<file path="src/rtl/phys_reg_free_list_pkg.sv">
// Shared rename-stage constants and types for the physical-register free list.
package phys_reg_free_list_pkg;

  localparam int NUM_ARCH_REGS = 32;
  localparam int NUM_PHYS_REGS = 64;
  localparam int FL_DEPTH      = NUM_PHYS_REGS - NUM_ARCH_REGS;
  localparam int TAG_W         = $clog2(NUM_PHYS_REGS);
  localparam int PTR_W         = $clog2(FL_DEPTH) + 1;
  localparam int IDX_W         = PTR_W - 1;

  // Physical tag, also used by the rename map table.
  typedef logic [TAG_W-1:0] PhysReg;

  // Free-list pointer: MSB is the wrap bit, the rest index the ring.
  typedef logic [PTR_W-1:0] fl_ptr_t;

  function automatic logic [IDX_W-1:0] ptr_idx(input fl_ptr_t p);
    return p[IDX_W-1:0];
  endfunction

endpackage

</file>
<file path="src/rtl/phys_reg_free_list_if.sv">
// Rename/commit/flush bundle between the pipeline and the free list.
interface phys_reg_free_list_if;
  import phys_reg_free_list_pkg::*;

  logic    alloc_req;
  logic    alloc_ready;
  PhysReg  alloc_tag;
  logic    commit_valid;
  PhysReg  commit_old_tag;
  logic    flush;
  fl_ptr_t free_count;
  logic    overflow_err;

  modport master (
    output alloc_req, commit_valid, commit_old_tag, flush,
    input  alloc_ready, alloc_tag, free_count, overflow_err
  );

  modport slave (
    input  alloc_req, commit_valid, commit_old_tag, flush,
    output alloc_ready, alloc_tag, free_count, overflow_err
  );
endinterface

</file>
<file path="src/rtl/phys_reg_free_list_ring.sv">
// Circular tag store: one write port, one combinational read port.
// Entry i resets to RESET_BASE + i so the list starts full of unmapped tags.
module free_list_ring #(
  parameter int DEPTH      = 32,
  parameter int WIDTH      = 6,
  parameter int RESET_BASE = 32,
  parameter int IDX_W      = $clog2(DEPTH)
) (
  input  logic             clk,
  input  logic             rst,
  input  logic             i_we,
  input  logic [IDX_W-1:0] i_waddr,
  input  logic [WIDTH-1:0] i_wdata,
  input  logic [IDX_W-1:0] i_raddr,
  output logic [WIDTH-1:0] o_rdata
);

  logic [WIDTH-1:0] r_mem [DEPTH];

  // Reload the initial tag set on reset; otherwise write the released tag.
  // NOTE: this array is reset on purpose -- its reset contents are the free
  // tags, so it must be flops rather than an unreset RAM macro.
  always_ff @(posedge clk or posedge rst) begin
    if (rst) begin
      for (int i = 0; i < DEPTH; i++) r_mem[i] <= WIDTH'(RESET_BASE + i);
    end else if (i_we) begin
      r_mem[i_waddr] <= i_wdata;
    end
  end

  assign o_rdata = r_mem[i_raddr];

endmodule

</file>
<file path="src/rtl/phys_reg_free_list.sv">
// Physical-register free list: zero-latency allocation at head, release at
// tail on commit, and single-cycle flush recovery via the retire-head pointer.
module phys_reg_free_list
  import phys_reg_free_list_pkg::*;
(
  input logic                 clk,
  input logic                 rst,
  phys_reg_free_list_if.slave bus
);

  localparam fl_ptr_t DEPTH_PTR = fl_ptr_t'(FL_DEPTH);
  localparam fl_ptr_t ONE_PTR   = fl_ptr_t'(1);

  fl_ptr_t r_head, r_retire_head, r_tail, r_free_count;
  logic    r_overflow_err;

  fl_ptr_t w_head_nxt, w_retire_nxt, w_tail_nxt;
  logic    w_alloc_ready, w_alloc_fire, w_full, w_commit_fire, w_overflow_set;
  PhysReg  w_head_tag;

  // Ready comes from registered pointers only, so a same-cycle release can
  // never be handed straight back out through an empty list.
  assign w_alloc_ready = (r_head != r_tail);
  assign w_alloc_fire  = bus.alloc_req && w_alloc_ready && !bus.flush;

  // A release into a list that already holds every spare tag is a protocol
  // bug. tail and retire_head always advance together, so fullness is judged
  // against head (tail - head == DEPTH).
  assign w_full         = ((r_tail - r_head) == DEPTH_PTR);
  assign w_commit_fire  = bus.commit_valid && !w_full;
  assign w_overflow_set = bus.commit_valid && w_full;

  // Next-pointer selection: commit first, then flush rewinds head to the
  // post-commit retire head, otherwise allocation advances head.
  // NOTE: every output gets a default first so no path leaves it unassigned,
  // which would otherwise infer a latch.
  always_comb begin
    w_tail_nxt   = r_tail;
    w_retire_nxt = r_retire_head;
    w_head_nxt   = r_head;
    if (w_commit_fire) begin
      w_tail_nxt   = r_tail + ONE_PTR;
      w_retire_nxt = r_retire_head + ONE_PTR;
    end
    if (bus.flush) begin
      w_head_nxt = w_retire_nxt;
    end else if (w_alloc_fire) begin
      w_head_nxt = r_head + ONE_PTR;
    end
  end

  // Pointer, count and sticky error registers.
  // NOTE: non-blocking assignments so every register samples pre-edge values
  // regardless of statement order.
  always_ff @(posedge clk or posedge rst) begin
    if (rst) begin
      r_head         <= '0;
      r_retire_head  <= '0;
      r_tail         <= DEPTH_PTR;
      r_free_count   <= DEPTH_PTR;
      r_overflow_err <= 1'b0;
    end else begin
      r_head        <= w_head_nxt;
      r_retire_head <= w_retire_nxt;
      r_tail        <= w_tail_nxt;
      r_free_count  <= w_tail_nxt - w_head_nxt;
      if (w_overflow_set) r_overflow_err <= 1'b1;
    end
  end

  free_list_ring #(
    .DEPTH     (FL_DEPTH),
    .WIDTH     (TAG_W),
    .RESET_BASE(NUM_ARCH_REGS),
    .IDX_W     (IDX_W)
  ) u_ring (
    .clk     (clk),
    .rst     (rst),
    .i_we    (w_commit_fire),
    .i_waddr (ptr_idx(r_tail)),
    .i_wdata (bus.commit_old_tag),
    .i_raddr (ptr_idx(r_head)),
    .o_rdata (w_head_tag)
  );

  assign bus.alloc_ready  = w_alloc_ready;
  assign bus.alloc_tag    = w_head_tag;
  assign bus.free_count   = r_free_count;
  assign bus.overflow_err = r_overflow_err;

endmodule
</file>
<file path="src/flat_wrapper.sv">
// flat-port wrapper written by rule: the top's interface ports become plain ports
module phys_reg_free_list_flat import phys_reg_free_list_pkg::*;
  (clk, rst, bus_alloc_req, bus_commit_valid, bus_commit_old_tag, bus_flush, bus_alloc_ready, bus_alloc_tag, bus_free_count, bus_overflow_err);
  phys_reg_free_list_if bus_i ();
  input logic clk;
  input logic rst;
  input wire logic [$bits(bus_i.alloc_req)-1:0] bus_alloc_req;
  input wire logic [$bits(bus_i.commit_valid)-1:0] bus_commit_valid;
  input wire logic [$bits(bus_i.commit_old_tag)-1:0] bus_commit_old_tag;
  input wire logic [$bits(bus_i.flush)-1:0] bus_flush;
  output wire logic [$bits(bus_i.alloc_ready)-1:0] bus_alloc_ready;
  output wire logic [$bits(bus_i.alloc_tag)-1:0] bus_alloc_tag;
  output wire logic [$bits(bus_i.free_count)-1:0] bus_free_count;
  output wire logic [$bits(bus_i.overflow_err)-1:0] bus_overflow_err;
  assign bus_i.alloc_req = bus_alloc_req;
  assign bus_i.commit_valid = bus_commit_valid;
  assign bus_i.commit_old_tag = bus_commit_old_tag;
  assign bus_i.flush = bus_flush;
  assign bus_alloc_ready = bus_i.alloc_ready;
  assign bus_alloc_tag = bus_i.alloc_tag;
  assign bus_free_count = bus_i.free_count;
  assign bus_overflow_err = bus_i.overflow_err;
  phys_reg_free_list u_core (.clk(clk), .rst(rst), .bus(bus_i));
endmodule
</file>
<file path="config.mk">
export PLATFORM = ihp-sg13g2
export DESIGN_NAME = phys_reg_free_list_flat
export DESIGN_NICKNAME = d
export VERILOG_FILES = /design/src/rtl/phys_reg_free_list_pkg.sv /design/src/rtl/phys_reg_free_list_if.sv /design/src/rtl/phys_reg_free_list_ring.sv /design/src/rtl/phys_reg_free_list.sv /design/src/flat_wrapper.sv
export SDC_FILE = /design/constraint.sdc
export NUM_CORES = 1
export LEC_CHECK = 0
export BUFFER_PORTS_ARGS = -buffer_cell sg13g2_buf_4
export CAP_MARGIN = 20
export CELL_PAD_IN_SITES_DETAIL_PLACEMENT = 1
export CELL_PAD_IN_SITES_GLOBAL_PLACEMENT = 2
export CORE_MARGIN = 24
export CORE_UTILIZATION = 25
export CTS_CLUSTER_SIZE = 4
export DETAILED_ROUTE_END_ITERATION = 7
export PLACE_DENSITY = 0.58
export SETUP_SLACK_MARGIN = 0.1
export SYNTH_ARGS = -nofsm -noshare
export SYNTH_HDL_FRONTEND = slang
export SYNTH_HIERARCHICAL = 1
export SYNTH_SLANG_ARGS = --single-unit
</file>
<file path="constraint.sdc">
create_clock -name clk -period 6.85 [get_ports clk]
set_input_delay 1.0275 -clock clk [delete_from_list [all_inputs] [get_ports clk]]
set_output_delay 1.0275 -clock clk [all_outputs]
set_load 0.1 [all_outputs]
</file>
* After elaboration in Yosys (flattened, before gate mapping)
Index checks and enable logic that the tools add are counted.
Operators by class: add/subtract/negate cells 5, $lt $le $gt $ge 3, eq/ne operators 2, mux-type cells 10, bitwise logic cells 2, reduce and logical (&&, ||, !) cells 7
Operators with widths (number):
- $bwmux 192 | 1
- $mux 6 | 7
- $bmux 6 s5 | 1
- $demux 6 s5 | 1
- $add 6x1->6 const B | 3
- $ge 6x6->1 const B | 2
- $not 5->6 | 2
- $sub 6x6->6 | 2
- $eq 6x6->1 const B | 1
- $lt 6x1->1 const B | 1
- $ne 6x6->1 | 1
- $logic_and 1x1->1 | 5
- $logic_not 1->1 | 2
Word-level totals: register bits after elaboration 217, output and inout bits 14

* Depth between registers and ports, before layout
Gate-level depths: netlist of the first run.
word-level depth 7, depth in mapped cells 12

* By module
Netlist of the first run, hierarchy kept.
By module, submodules not included:
- free_list_ring | instances 1, cells an instance 839, area an instance 17270.8 um2
- phys_reg_free_list | instances 1, cells an instance 181, area an instance 2852.2 um2

* Worst setup path before layout of the first run
Ideal clock, no wire load.
kind register to output, from reg u_core.r_head[0], to out bus_alloc_tag[0], arrival 1.709 ns, required time 5.822 ns, slack 4.113 ns, cell stages (with the launch flop) 7, path through dfrbpq_1 > buf_16 > buf_16 > mux4_1 > and2_1 > o21ai_1 > nand4_1
On the way: longest elaborated chain between the ends 4
RTL lines:
- from (decl) | line phys_reg_free_list.sv:14 | fl_ptr_t r_head, r_retire_head, r_tail, r_free_count;
- from (signal assigned) | line phys_reg_free_list.sv:63 | r_head <= w_head_nxt;
- $not 5->6 (not written as such) | line phys_reg_free_list_ring.sv:31 | assign o_rdata = r_mem[i_raddr];
- $bmux 6 s5 | line phys_reg_free_list_ring.sv:31
- $mux 6 (not written as such) (2 in series) | line phys_reg_free_list_ring.sv:31
- to (decl) | line flat_wrapper.sv:12 | output wire logic [$bits(bus_i.alloc_tag)-1:0] bus_alloc_tag;
No other way between the ends. The select of a mux whose other input is x is not followed.

* Final worst setup path of the first run
from reg u_core.r_head[0], to out bus_alloc_tag[3]
Same word-level chain as after synthesis.

==> impl_metrics.env, run 1 <==
export IMPL_cp_cell_sequence="buf_1 -> buf_1 -> buf_1 -> buf_1 -> buf_1 -> buf_1 -> mux2_1 -> nor2_1 -> nor4_1 -> nor3_2 -> buf_4"
export IMPL_top_layer_used="Metal4"
export IMPL_cp_start_kind="register"
export IMPL_grt_pass1_wl_um=66370
export IMPL_grt_setup_unrepaired="false"
export IMPL_outcome="finished clean"
export IMPL_vias=7758
export IMPL_postRouteAntennaNets=0
export IMPL_max_stage_delay_ns=0.42
export IMPL_cts_tree="done"
export IMPL_synthCells=1020
export IMPL_synth_ff_type="dfrbpq_1"
export IMPL_dpl_hpwl_um=33200
export IMPL_core_area_um2=79350
export IMPL_synth_top_area_share_pct=52.83
export IMPL_syn_avg_cell_area_um2=19.73
export IMPL_r2r_start="u_core/r_head[0]$_DFF_PP0_"
export IMPL_cpLargestDelayFamily="buffers and inverters"
export IMPL_cts_repair_resize_count=0
export IMPL_cts_root_buf="buf_16"
export IMPL_insertedDiodeCount=0
export IMPL_gr_total_overflow=0
export IMPL_vdd_drop_max_mv=2.239
export IMPL_syn_nets=1031
export IMPL_drive_above_1_share_pct=10.24
export IMPL_vias_per_cell=6.787
export IMPL_slew_viol_final=0
export IMPL_numCtsBuffers=64
export IMPL_place_inst=1076
export IMPL_power_density_nw_per_um2=279.6
export IMPL_fin_hold_ws_ns=0.2798
export IMPL_slew_headroom_pct=79.86
export IMPL_path_class="reg -> out"
export IMPL_power_mw=6.417
export IMPL_finClkSkew_ns=0.007163
export IMPL_min_to="u_core/u_ring/r_mem[158]$_DFFE_PP1P_"
export IMPL_worstSetupEndpointType="output pin"
export IMPL_cts_path_max_buffers=3
export IMPL_yosys_warnings=5
export IMPL_synth_area_leaders="dfrbpq_1 53%, mux2_1 7.7%, o21ai_1 6.7%"
export IMPL_hp_start="u_core/u_ring/r_mem[158]$_DFFE_PP1P_"
export IMPL_synthToLayoutAreaGrowth_pct=14.06
export IMPL_rows=74
export IMPL_gp_congestion=0.4680
export IMPL_dr_pass1_iters=4
export IMPL_worstPathRequired_ns=5.82
export IMPL_post_drt_wl_per_cell_um=38.84
export IMPL_wl_metal2_um=22950
export IMPL_arrival_ns=2.66
export IMPL_cts_setup_buffers=0
export IMPL_ys_seq_area_share_pct=52.83
export IMPL_tightest_slew_ns=0.5050
export IMPL_syn_cell_area_um2=20120
export IMPL_fin_util_pct=28.92
export IMPL_drv_fanout=0
export IMPL_start_util_pct=25.36
export IMPL_cts_clk_slew_worst_paths_ns=0.02
export IMPL_insertion_delay_ns=0.27
export IMPL_die_area_um2=110000
export IMPL_cap_viol_max_count=0
export IMPL_p_leak_nw=3613
export IMPL_drt_iter0_markers=315
export IMPL_yosysTopAreaCell="dfrbpq_1"
export IMPL_r2r_cells=10
export IMPL_finalSetupViolations=0
export IMPL_io_buffers=24
export IMPL_path_buf_inv=7
export IMPL_ios=25
export IMPL_hold_depth=2
export IMPL_final_common_cell="dfrbpq_1"
export IMPL_max_freq_mhz=271.1
export IMPL_htreeDepth=3
export IMPL_min_period_over_period_pct=53.85
export IMPL_cp_max_fo=8
export IMPL_crit_slowest_cell="dfrbpq_1"
export IMPL_fin_cells=1143
export IMPL_antenna_found_initial=0
export IMPL_die_h_um=331.7
export IMPL_hold_path_class="reg -> reg"
export IMPL_synth_distinct_cells=36
export IMPL_cts_sinks=217
export IMPL_final_cell_mix="217 x dfrbpq_1, 165 x nand2_1, 149 x o21ai_1, 123 x buf_1, 85 x mux2_1"
export IMPL_hold_viol=0
export IMPL_critPathMostFrequentCell="buf_1"
export IMPL_hold_buffers=0
export IMPL_die_w_um=331.7
export IMPL_reg2reg_to="u_core/u_ring/r_mem[13]$_DFFE_PP0P_"
export IMPL_nNetsFinal=1153
export IMPL_r2r_slack_ns=4.33
export IMPL_drc=0
export IMPL_tns_ns=0
export IMPL_synth_seq_cells=217
export IMPL_grt_max_degree=9
export IMPL_first_global_vias=8549
export IMPL_tap_cells=0
export IMPL_period_minus_slack_ns=3.689
export IMPL_wl_metal3_um=21190
export IMPL_wl_um=44400
export IMPL_track_usage_pct=5.263
export IMPL_metal4_length_um=262
==> synthesized netlist by cell type, drive strengths merged (14+ instances only) <==
cell type and n:
and2 17, o21ai 149, nand2b 14, nand3 19, dfrbpq 217, mux4 33
buf 91, a21oi 33, a22oi 14, nand2 176, inv 36, xnor2 21
mux2 85, nor2 38
==> cell type report <==
cell class                      instances  area, um^2
Clock buffer                           65        2948
Fill cell                            5426       56400
Inverter                               36       196.0
Sequential cell                       217       10630
Timing Repair Buffer                  147        1241
Clock inverter                          2       12.70
Multi-Input combinational cell        676        7923
==> state kept, by name (all words and copies together), names as in the netlist <==
register,count
u_core/r_tail,6
u_core/bus.overflow_err,1
u_core/r_head,6
u_core/u_ring/r_mem,192
u_core/bus.free_count,6
u_core/r_retire_head,6
==> worst max-delay path by stage <==
stage	startpoint	endpoint	slack [ns]	depth (start not counted)
3_5_place_dp	u_core/r_head[0]$_DFF_PP0_	bus_alloc_tag[3]	3.41	11
6_report	u_core/r_head[0]$_DFF_PP0_	bus_alloc_tag[3]	3.16	11
3_3_place_gp	u_core/r_head[0]$_DFF_PP0_	bus_alloc_tag[3]	3.42	11
4_1_cts	u_core/r_head[0]$_DFF_PP0_	bus_alloc_tag[3]	3.09	11
5_1_grt	u_core/r_head[0]$_DFF_PP0_	bus_alloc_tag[3]	2.91	11
2_1_floorplan	rst	u_core/u_ring/r_mem[0]$_DFFE_PP1P_	2.36	1
==> routing by layer <==
layer,vias up,global-route usage [%]
Metal5,-,0
Metal4,0,0
Metal3,46,9.195
Metal2,3751,12.12
Metal1,3961,-
==> power breakdown <==
group | internal [mW] | switching, mW
Sequential | 2.48 | 0.209
Combinational | 0.776 | 1.05
Clock | 1.37 | 0.524
==> worst reg2reg max path, delay by kind of cell (launching register included) <==
family                 cells  stage delay (ns)
AO/OA/AOI/OAI              1             0.36
XOR/XNOR                   1             0.13
buffers and inverters      3             0.58
flip-flops                 1             0.42
multiplexers               1             0.20
AND/OR/NAND/NOR            4             0.71
==> per-stage QoR <==
stage	cell area [um^2]	setup WS, ns
4_1_cts	22950	3.087
5_1_grt	22950	2.908
2_1_floorplan	20120	2.358
6_report	22950	3.161
3_5_place_dp	19990	3.406
3_3_place_gp	19990	3.424
==> cell families (layout without fill, tap and decap cells) <==
group | Yosys count | count (layout) | share of synthesized area, %
xor gates and xnor gates | 31 | 31 | 2.236
muxes | 118 | 118 | 13.91
AOI/OAI and AO/OA | 205 | 205 | 9.627
and+or+nand+nor | 322 | 322 | 13.60
DFF | 217 | 217 | 52.83
buffers and inverters | 127 | 250 | 7.799
(Power assumes the default switching activity.)
==> run 2, diff against run 1 <==
--- a/config.mk
+++ b/config.mk
@@ -5,6 +5,7 @@
 export SDC_FILE = /design/constraint.sdc
 export NUM_CORES = 1
 export LEC_CHECK = 0
+export ABC_AREA = 1
 export BUFFER_PORTS_ARGS = -buffer_cell sg13g2_buf_4
 export CAP_MARGIN = 20
 export CELL_PAD_IN_SITES_DETAIL_PLACEMENT = 1
@@ -13,7 +14,7 @@
 export CORE_UTILIZATION = 25
 export CTS_CLUSTER_SIZE = 4
 export DETAILED_ROUTE_END_ITERATION = 7
-export PLACE_DENSITY = 0.58
+export PLACE_DENSITY = 0.63
 export SETUP_SLACK_MARGIN = 0.1
 export SYNTH_ARGS = -nofsm -noshare
 export SYNTH_HDL_FRONTEND = slang
==> constraint.sdc (replaced) <==
create_clock -name clk -period 3.25 [get_ports clk]
set_input_delay 0.4875 -clock clk [delete_from_list [all_inputs] [get_ports clk]]
set_output_delay 0.4875 -clock clk [all_outputs]
set_load 0.1 [all_outputs]
==> impl_metrics.env, run 2 <==
export IMPL_tightest_slew_ns=0.5469
export IMPL_numCtsBuffers=64
export IMPL_io_buffers=24
export IMPL_clock_power_share_pct=30.0
export IMPL_ys_seq_area_share_pct=52.11
export IMPL_drc=0
export IMPL_outcome="finished clean"
export IMPL_max_freq_mhz=388.5
export IMPL_yosysTopAreaCell="dfrbpq_1"
export IMPL_synth_area_leaders="dfrbpq_1 52%, nand2_1 13%, o21ai_1 8.8%"
export IMPL_synth_seq_cells=217
export IMPL_nNetsFinal=1455
export IMPL_cts_setup_buffers=0
export IMPL_start_util_pct=25.54
export IMPL_worstSetupEndpointType="output pin"
export IMPL_p_leak_nw=3552
export IMPL_syn_cell_area_um2=20400
export IMPL_fillCellCount=5693
export IMPL_rows=74
export IMPL_arrival_ns=2.09
export IMPL_slew_headroom_pct=78.19
export IMPL_worstPathRequired_ns=2.76
export IMPL_wl_metal3_um=22470
export IMPL_hold_viol=0
export IMPL_cts_path_max_buffers=3
export IMPL_die_h_um=333.7
export IMPL_yosys_warnings=5
export IMPL_cp_max_fo=8
export IMPL_cts_sinks=217
export IMPL_largest_reg_flops=192
export IMPL_synthToLayoutAreaGrowth_pct=15.49
export IMPL_hold_buffers=0
export IMPL_syn_avg_cell_area_um2=15.75
export IMPL_ios=25
export IMPL_cts_repair_resize_count=0
export IMPL_die_w_um=333.7
export IMPL_final_common_cell="nand2_1"
export IMPL_p_seq_share_pct=42.4
export IMPL_synth_distinct_cells=26
export IMPL_synthTopCellsByCount="358 x nand2_1, 217 x dfrbpq_1, 198 x o21ai_1"
export IMPL_synth_top_area_share_pct=52.11
export IMPL_postRouteAntennaNets=0
export IMPL_synthCells=1295
export IMPL_internal_power_mw=9.352
export IMPL_grt_setup_unrepaired="false"
export IMPL_synthSimpleGateAreaFrac_pct=29.32
export IMPL_final_cell_mix="358 x nand2_1, 217 x dfrbpq_1, 198 x o21ai_1, 150 x nand3_1, 149 x buf_1"
export IMPL_track_usage_pct=5.731
export IMPL_path_class="reg -> out"
export IMPL_insertedDiodeCount=0
export IMPL_post_drt_wl_per_cell_um=33.25
export IMPL_cts_tree="done"
export IMPL_synth_compound_area_share_pct=9.356
export IMPL_drt_iter0_markers=329
export IMPL_vias_per_cell=6.313
export IMPL_grt_max_degree=9
export IMPL_tns_ns=0
export IMPL_die_area_um2=111300
export IMPL_top_register="u_core/u_ring/r_mem"
export IMPL_antenna_found_initial=0
export IMPL_cap_viol_max_count=0
export IMPL_cp_start_kind="register"
export IMPL_fin_util_pct=29.49
export IMPL_htreeDepth=3
export IMPL_wl_metal2_um=24980
export IMPL_power_density_nw_per_um2=564.9
export IMPL_p_comb_share_pct=27.6
export IMPL_yosysMostFrequentCell="nand2_1"
export IMPL_first_global_vias=10050
export IMPL_insertion_delay_ns=0.28
export IMPL_grt_pass1_wl_um=73680
export IMPL_hold_path_class="reg -> reg"
export IMPL_swShare_pct=29.71
export IMPL_vdd_drop_max_mv=7.739
export IMPL_cts_root_buf="buf_16"
export IMPL_p_switching_mw=3.954
export IMPL_tap_cells=0
export IMPL_dr_pass1_iters=4
export IMPL_wl_um=48040
export IMPL_synthMuxAreaShare_pct=0
export IMPL_drive_above_1_share_pct=14.19
export IMPL_gr_total_overflow=0
export IMPL_seq_area_um2=10630
export IMPL_syn_nets=1306
export IMPL_dpl_hpwl_um=35500
export IMPL_gp_congestion=0.4613
export IMPL_core_area_um2=79890
export IMPL_finalSetupViolations=0
export IMPL_power_mw=13.31
export IMPL_drv_fanout=0
export IMPL_synthXorXnorAreaFrac_pct=1.494
export IMPL_multiInputGateArea_um2=8196
export IMPL_cts_clk_slew_worst_paths_ns=0.02
export IMPL_slew_viol_final=0
export IMPL_synth_ff_type="dfrbpq_1"
export IMPL_finClkSkew_ns=0.007080
export IMPL_vias=9123
export IMPL_min_period_over_period_pct=79.20
export IMPL_synth_comb_area_leader="simple AND/OR/NAND/NOR gates"
export IMPL_metal4_length_um=588
export IMPL_period_minus_slack_ns=2.574
==> run 2: final timing paths <==
| kind | cells past startpoint | end | slack [ns] | from |
|---|---|---|---|---|
| max | 13 | bus_alloc_tag[5] | 0.68 | u_core/r_head[2]$_DFF_PP0_ |
| min | 2 | u_core/u_ring/r_mem[124]$_DFFE_PP0P_ | 0.28 | u_core/u_ring/r_mem[124]$_DFFE_PP0P_ |
| max reg2reg | 11 | u_core/u_ring/r_mem[154]$_DFFE_PP0P_ | 1.04 | u_core/r_head[4]$_DFF_PP0_ |
| min in group asynchronous | 2 | u_core/bus.free_count[1]$_DFF_PP0_ | 0.48 | rst |
| max in group asynchronous | 6 | u_core/u_ring/r_mem[172]$_DFFE_PP0P_ | 1.84 | rst |
| min reg2reg | 2 | u_core/u_ring/r_mem[124]$_DFFE_PP0P_ | 0.28 | u_core/u_ring/r_mem[124]$_DFFE_PP0P_ |
==> run 2: layout make-up <==
| type | count | area share (%) |
|---|---|---|
| Timing Repair Buffer | 174 | 6.107 |
| Sequential cell | 217 | 45.12 |
| Multi-Input combinational cell | 934 | 34.78 |
| Inverter | 53 | 1.425 |
| Clock buffer | 65 | 12.51 |
| Clock inverter | 2 | 0.05390 |
==> run 2: logic make-up after synthesis <==
family                 count (synthesis)
XOR/XNOR                              21
AND/OR/NAND/NOR                      703
flip-flops                           217
AO/OA/AOI/OAI                        210
buffers and inverters                144
==> run 2: power groups by stage <==
stage	sequential, mW	combinational (mW)	clock [mW]
after floorplan	5.68	2.64	0
after global placement	5.67	3.67	0
after detailed placement	5.68	3.71	0
after CTS	5.66	3.74	4.03
after global routing	5.74	4.13	4.16
final	5.65	3.67	3.99
==> run 2: routing by layer <==
layer	part of all wire [%]	track usage (%)	vias to the layer above
Metal5	0	0	-
Metal1	-	-	4701
Metal2	52	13.37	4365
Metal3	47	9.755	57
Metal4	1.2	0.1482	0
==> run 2: through the flow <==
step           setup slack (ns)  area (um^2)  std cells  hold slack (ns)
6_report                 0.6759        23560       1445           0.2834
4_1_cts                  0.5709        23560       1445           0.2857
3_5_place_dp             0.9111        20600       1378           0.2785
3_3_place_gp             0.9241        20600       1378           0.2749
5_1_grt                  0.3850        23560       1445           0.2953
2_1_floorplan            0.8563        20400       1295           0.2622
==> run 2: critical path, cell delays in order (launching register included) <==
cell and delay [ns]:
dfrbpq_1 0.25, buf_2 0.20, inv_2 0.14, buf_1 0.17, buf_1 0.14, buf_1 0.15, nand2_1 0.06, nand3_1 0.08
nand3_1 0.05, nand3_1 0.12, nand2_1 0.09, nand2_1 0.11, nand2_1 0.08, buf_4 0.17
==> run 3, diff against run 2 <==
--- a/config.mk
+++ b/config.mk
@@ -14,7 +14,7 @@
 export CORE_UTILIZATION = 25
 export CTS_CLUSTER_SIZE = 4
 export DETAILED_ROUTE_END_ITERATION = 7
-export PLACE_DENSITY = 0.63
+export PLACE_DENSITY = 0.61
 export SETUP_SLACK_MARGIN = 0.1
 export SYNTH_ARGS = -nofsm -noshare
 export SYNTH_HDL_FRONTEND = slang
==> constraint.sdc (replaced) <==
create_clock -name clk -period 2.6 [get_ports clk]
set_input_delay 0.39 -clock clk [delete_from_list [all_inputs] [get_ports clk]]
set_output_delay 0.39 -clock clk [all_outputs]
set_load 0.1 [all_outputs]
==> impl_metrics.env, run 3 (synthesis results as in run 2) <==
export IMPL_htreeDepth=3
export IMPL_power_mw=16.74
export IMPL_dr_pass1_iters=4
export IMPL_ios=25
export IMPL_min_period_over_period_pct=87.00
export IMPL_outcome="finished clean"
export IMPL_nNetsFinal=1462
export IMPL_hold_buffers=0
export IMPL_arrival_ns=1.87
export IMPL_hold_path_class="reg -> reg"
export IMPL_insertedDiodeCount=0
export IMPL_tns_ns=0
export IMPL_grt_max_degree=9
export IMPL_vias=9188
export IMPL_io_buffers=24
export IMPL_die_w_um=333.7
export IMPL_insertion_delay_ns=0.28
export IMPL_grt_pass1_wl_um=74120
export IMPL_cp_start_kind="register"
export IMPL_tightest_slew_ns=0.3866
export IMPL_path_class="reg -> out"
export IMPL_core_area_um2=79890
export IMPL_cts_root_buf="buf_16"
export IMPL_fillCellCount=5689
export IMPL_drt_iter0_markers=349
export IMPL_cts_path_max_buffers=3
export IMPL_gr_total_overflow=0
export IMPL_slew_viol_final=0
export IMPL_hold_viol=0
export IMPL_path_buf_inv=5
export IMPL_grt_setup_unrepaired="false"
export IMPL_cts_clk_slew_worst_paths_ns=0.02
export IMPL_finalSetupViolations=0
export IMPL_crit_slowest_cell="dfrbpq_2"
export IMPL_period_minus_slack_ns=2.262
export IMPL_start_util_pct=25.54
export IMPL_largest_reg_flops=192
export IMPL_drive_above_1_share_pct=15.36
export IMPL_p_leak_nw=3546
export IMPL_cp_cell_sequence="inv_2 -> buf_2 -> buf_2 -> buf_2 -> nand3_1 -> nand3_1 -> nand3_1 -> nand2_1 -> nand2_1 -> nand2_1 -> buf_8"
export IMPL_cpLargestDelayFamily="buffers and inverters"
export IMPL_final_common_cell="nand2_1"
export IMPL_drv_fanout=0
export IMPL_track_usage_pct=5.826
export IMPL_tap_cells=0
export IMPL_postRouteAntennaNets=0
export IMPL_cap_viol_max_count=0
export IMPL_antenna_found_initial=0
export IMPL_numCtsBuffers=64
export IMPL_wl_um=49360
export IMPL_fin_cells=1452
export IMPL_worstSetupEndpointType="output pin"
export IMPL_worstPathRequired_ns=2.21
export IMPL_first_global_vias=9892
export IMPL_rows=74
export IMPL_gp_congestion=0.4605
export IMPL_fin_hold_ws_ns=0.2848
export IMPL_die_h_um=333.7
export IMPL_fin_util_pct=29.61
export IMPL_place_inst=1385
export IMPL_power_density_nw_per_um2=707.8
export IMPL_cts_sinks=217
export IMPL_die_area_um2=111300
export IMPL_top_register="u_core/u_ring/r_mem"
export IMPL_cts_tree="done"
export IMPL_vias_per_cell=6.328
export IMPL_post_drt_wl_per_cell_um=33.99
export IMPL_drc=0
export IMPL_final_cell_mix="358 x nand2_1, 216 x dfrbpq_1, 198 x o21ai_1, 150 x nand3_1, 139 x buf_1"
export IMPL_slew_headroom_pct=84.58
export IMPL_max_freq_mhz=442.1
export IMPL_dpl_hpwl_um=36490
export IMPL_cp_max_fo=8
export IMPL_vdd_drop_max_mv=27.67
export IMPL_finClkSkew_ns=0.008362
export IMPL_max_stage_delay_ns=0.25
export IMPL_synthToLayoutAreaGrowth_pct=15.95
run 3: cell count changes in the layout (fill, tap and decap cells not counted):
cell      delta
buf_1       -10
buf_2       +17
buf_4        -1
buf_8        +1
dfrbpq_1     -1
dfrbpq_2     +1
run 3: what timing repair did:
action	4_1_cts	5_1_grt
pin swaps	0	0
gates cloned	0	0
endpoints found under the setup margin	1	6
setup buffers	0	0
gates resized for setup	2	9
run 3: cell type report:
type | instances | area [um^2] | share of cell area [%]
inverter | 53 | 335.7 | 1.419
clock buffer | 65 | 2948 | 12.46
clock inverter | 2 | 12.70 | 0.05369
timing repair buffer | 181 | 1530 | 6.466
multi-input combinational | 934 | 8196 | 34.65
sequential | 217 | 10630 | 44.95
run 3: where the power goes:
group | switching [mW] | total [mW] | internal, mW
Sequential | 0.575 | 7.08 | 6.50
Combinational | 3.04 | 4.65 | 1.61
Clock | 1.39 | 5.01 | 3.62
run 3: path summary, 6_finish.rpt:
kind | start | cells past startpoint | end | slack, ns
setup / recovery | u_core/r_head[0]$_DFF_PP0_ | 11 | bus_alloc_tag[3] | 0.34
hold / removal | u_core/u_ring/r_mem[122]$_DFFE_PP0P_ | 2 | u_core/u_ring/r_mem[122]$_DFFE_PP0P_ | 0.28
setup reg to reg | u_core/r_head[1]$_DFF_PP0_ | 16 | u_core/bus.free_count[5]$_DFF_PP1_ | 0.54
hold reg to reg | u_core/u_ring/r_mem[122]$_DFFE_PP0P_ | 2 | u_core/u_ring/r_mem[122]$_DFFE_PP0P_ | 0.28
max in group asynchronous | rst | 5 | u_core/u_ring/r_mem[113]$_DFFE_PP1P_ | 1.39
min in group asynchronous | rst | 2 | u_core/bus.free_count[0]$_DFF_PP0_ | 0.44
run 3: per-layer routing:
layer   wire length, um  share of wire (%)  vias up  track usage (%)
Metal5                0                  0        -                0
Metal4              460               0.93        0                0
Metal3            22950                 46       64            9.918
Metal2            25950                 53     4406            13.74
Metal1                -                  -     4718                -
run 3: worst reg2reg max path, stage delays in order (launching register included):
cell	delay (ns)
dfrbpq_1	0.33
inv_4	0.08
nand2_1	0.04
nand2_1	0.08
nor3_1	0.11
nand3_1	0.21
nand2_2	0.11
nor2_1	0.07
xnor2_1	0.13
nand3_1	0.14
a21oi_1	0.17
o21ai_1	0.14
nand2_1	0.05
nand2_1	0.09
nand2_2	0.06
nand3_1	0.09
nand2_2	0.05
run 3: through the flow:
step | worst slack (ns) | cell area, um^2
2_1_floorplan | 0.2063 | 20400
3_3_place_gp | 0.4134 | 20670
3_5_place_dp | 0.3953 | 20670
4_1_cts | 0.1322 | 23630
5_1_grt | 0.1143 | 23650
6_report | 0.3379 | 23650
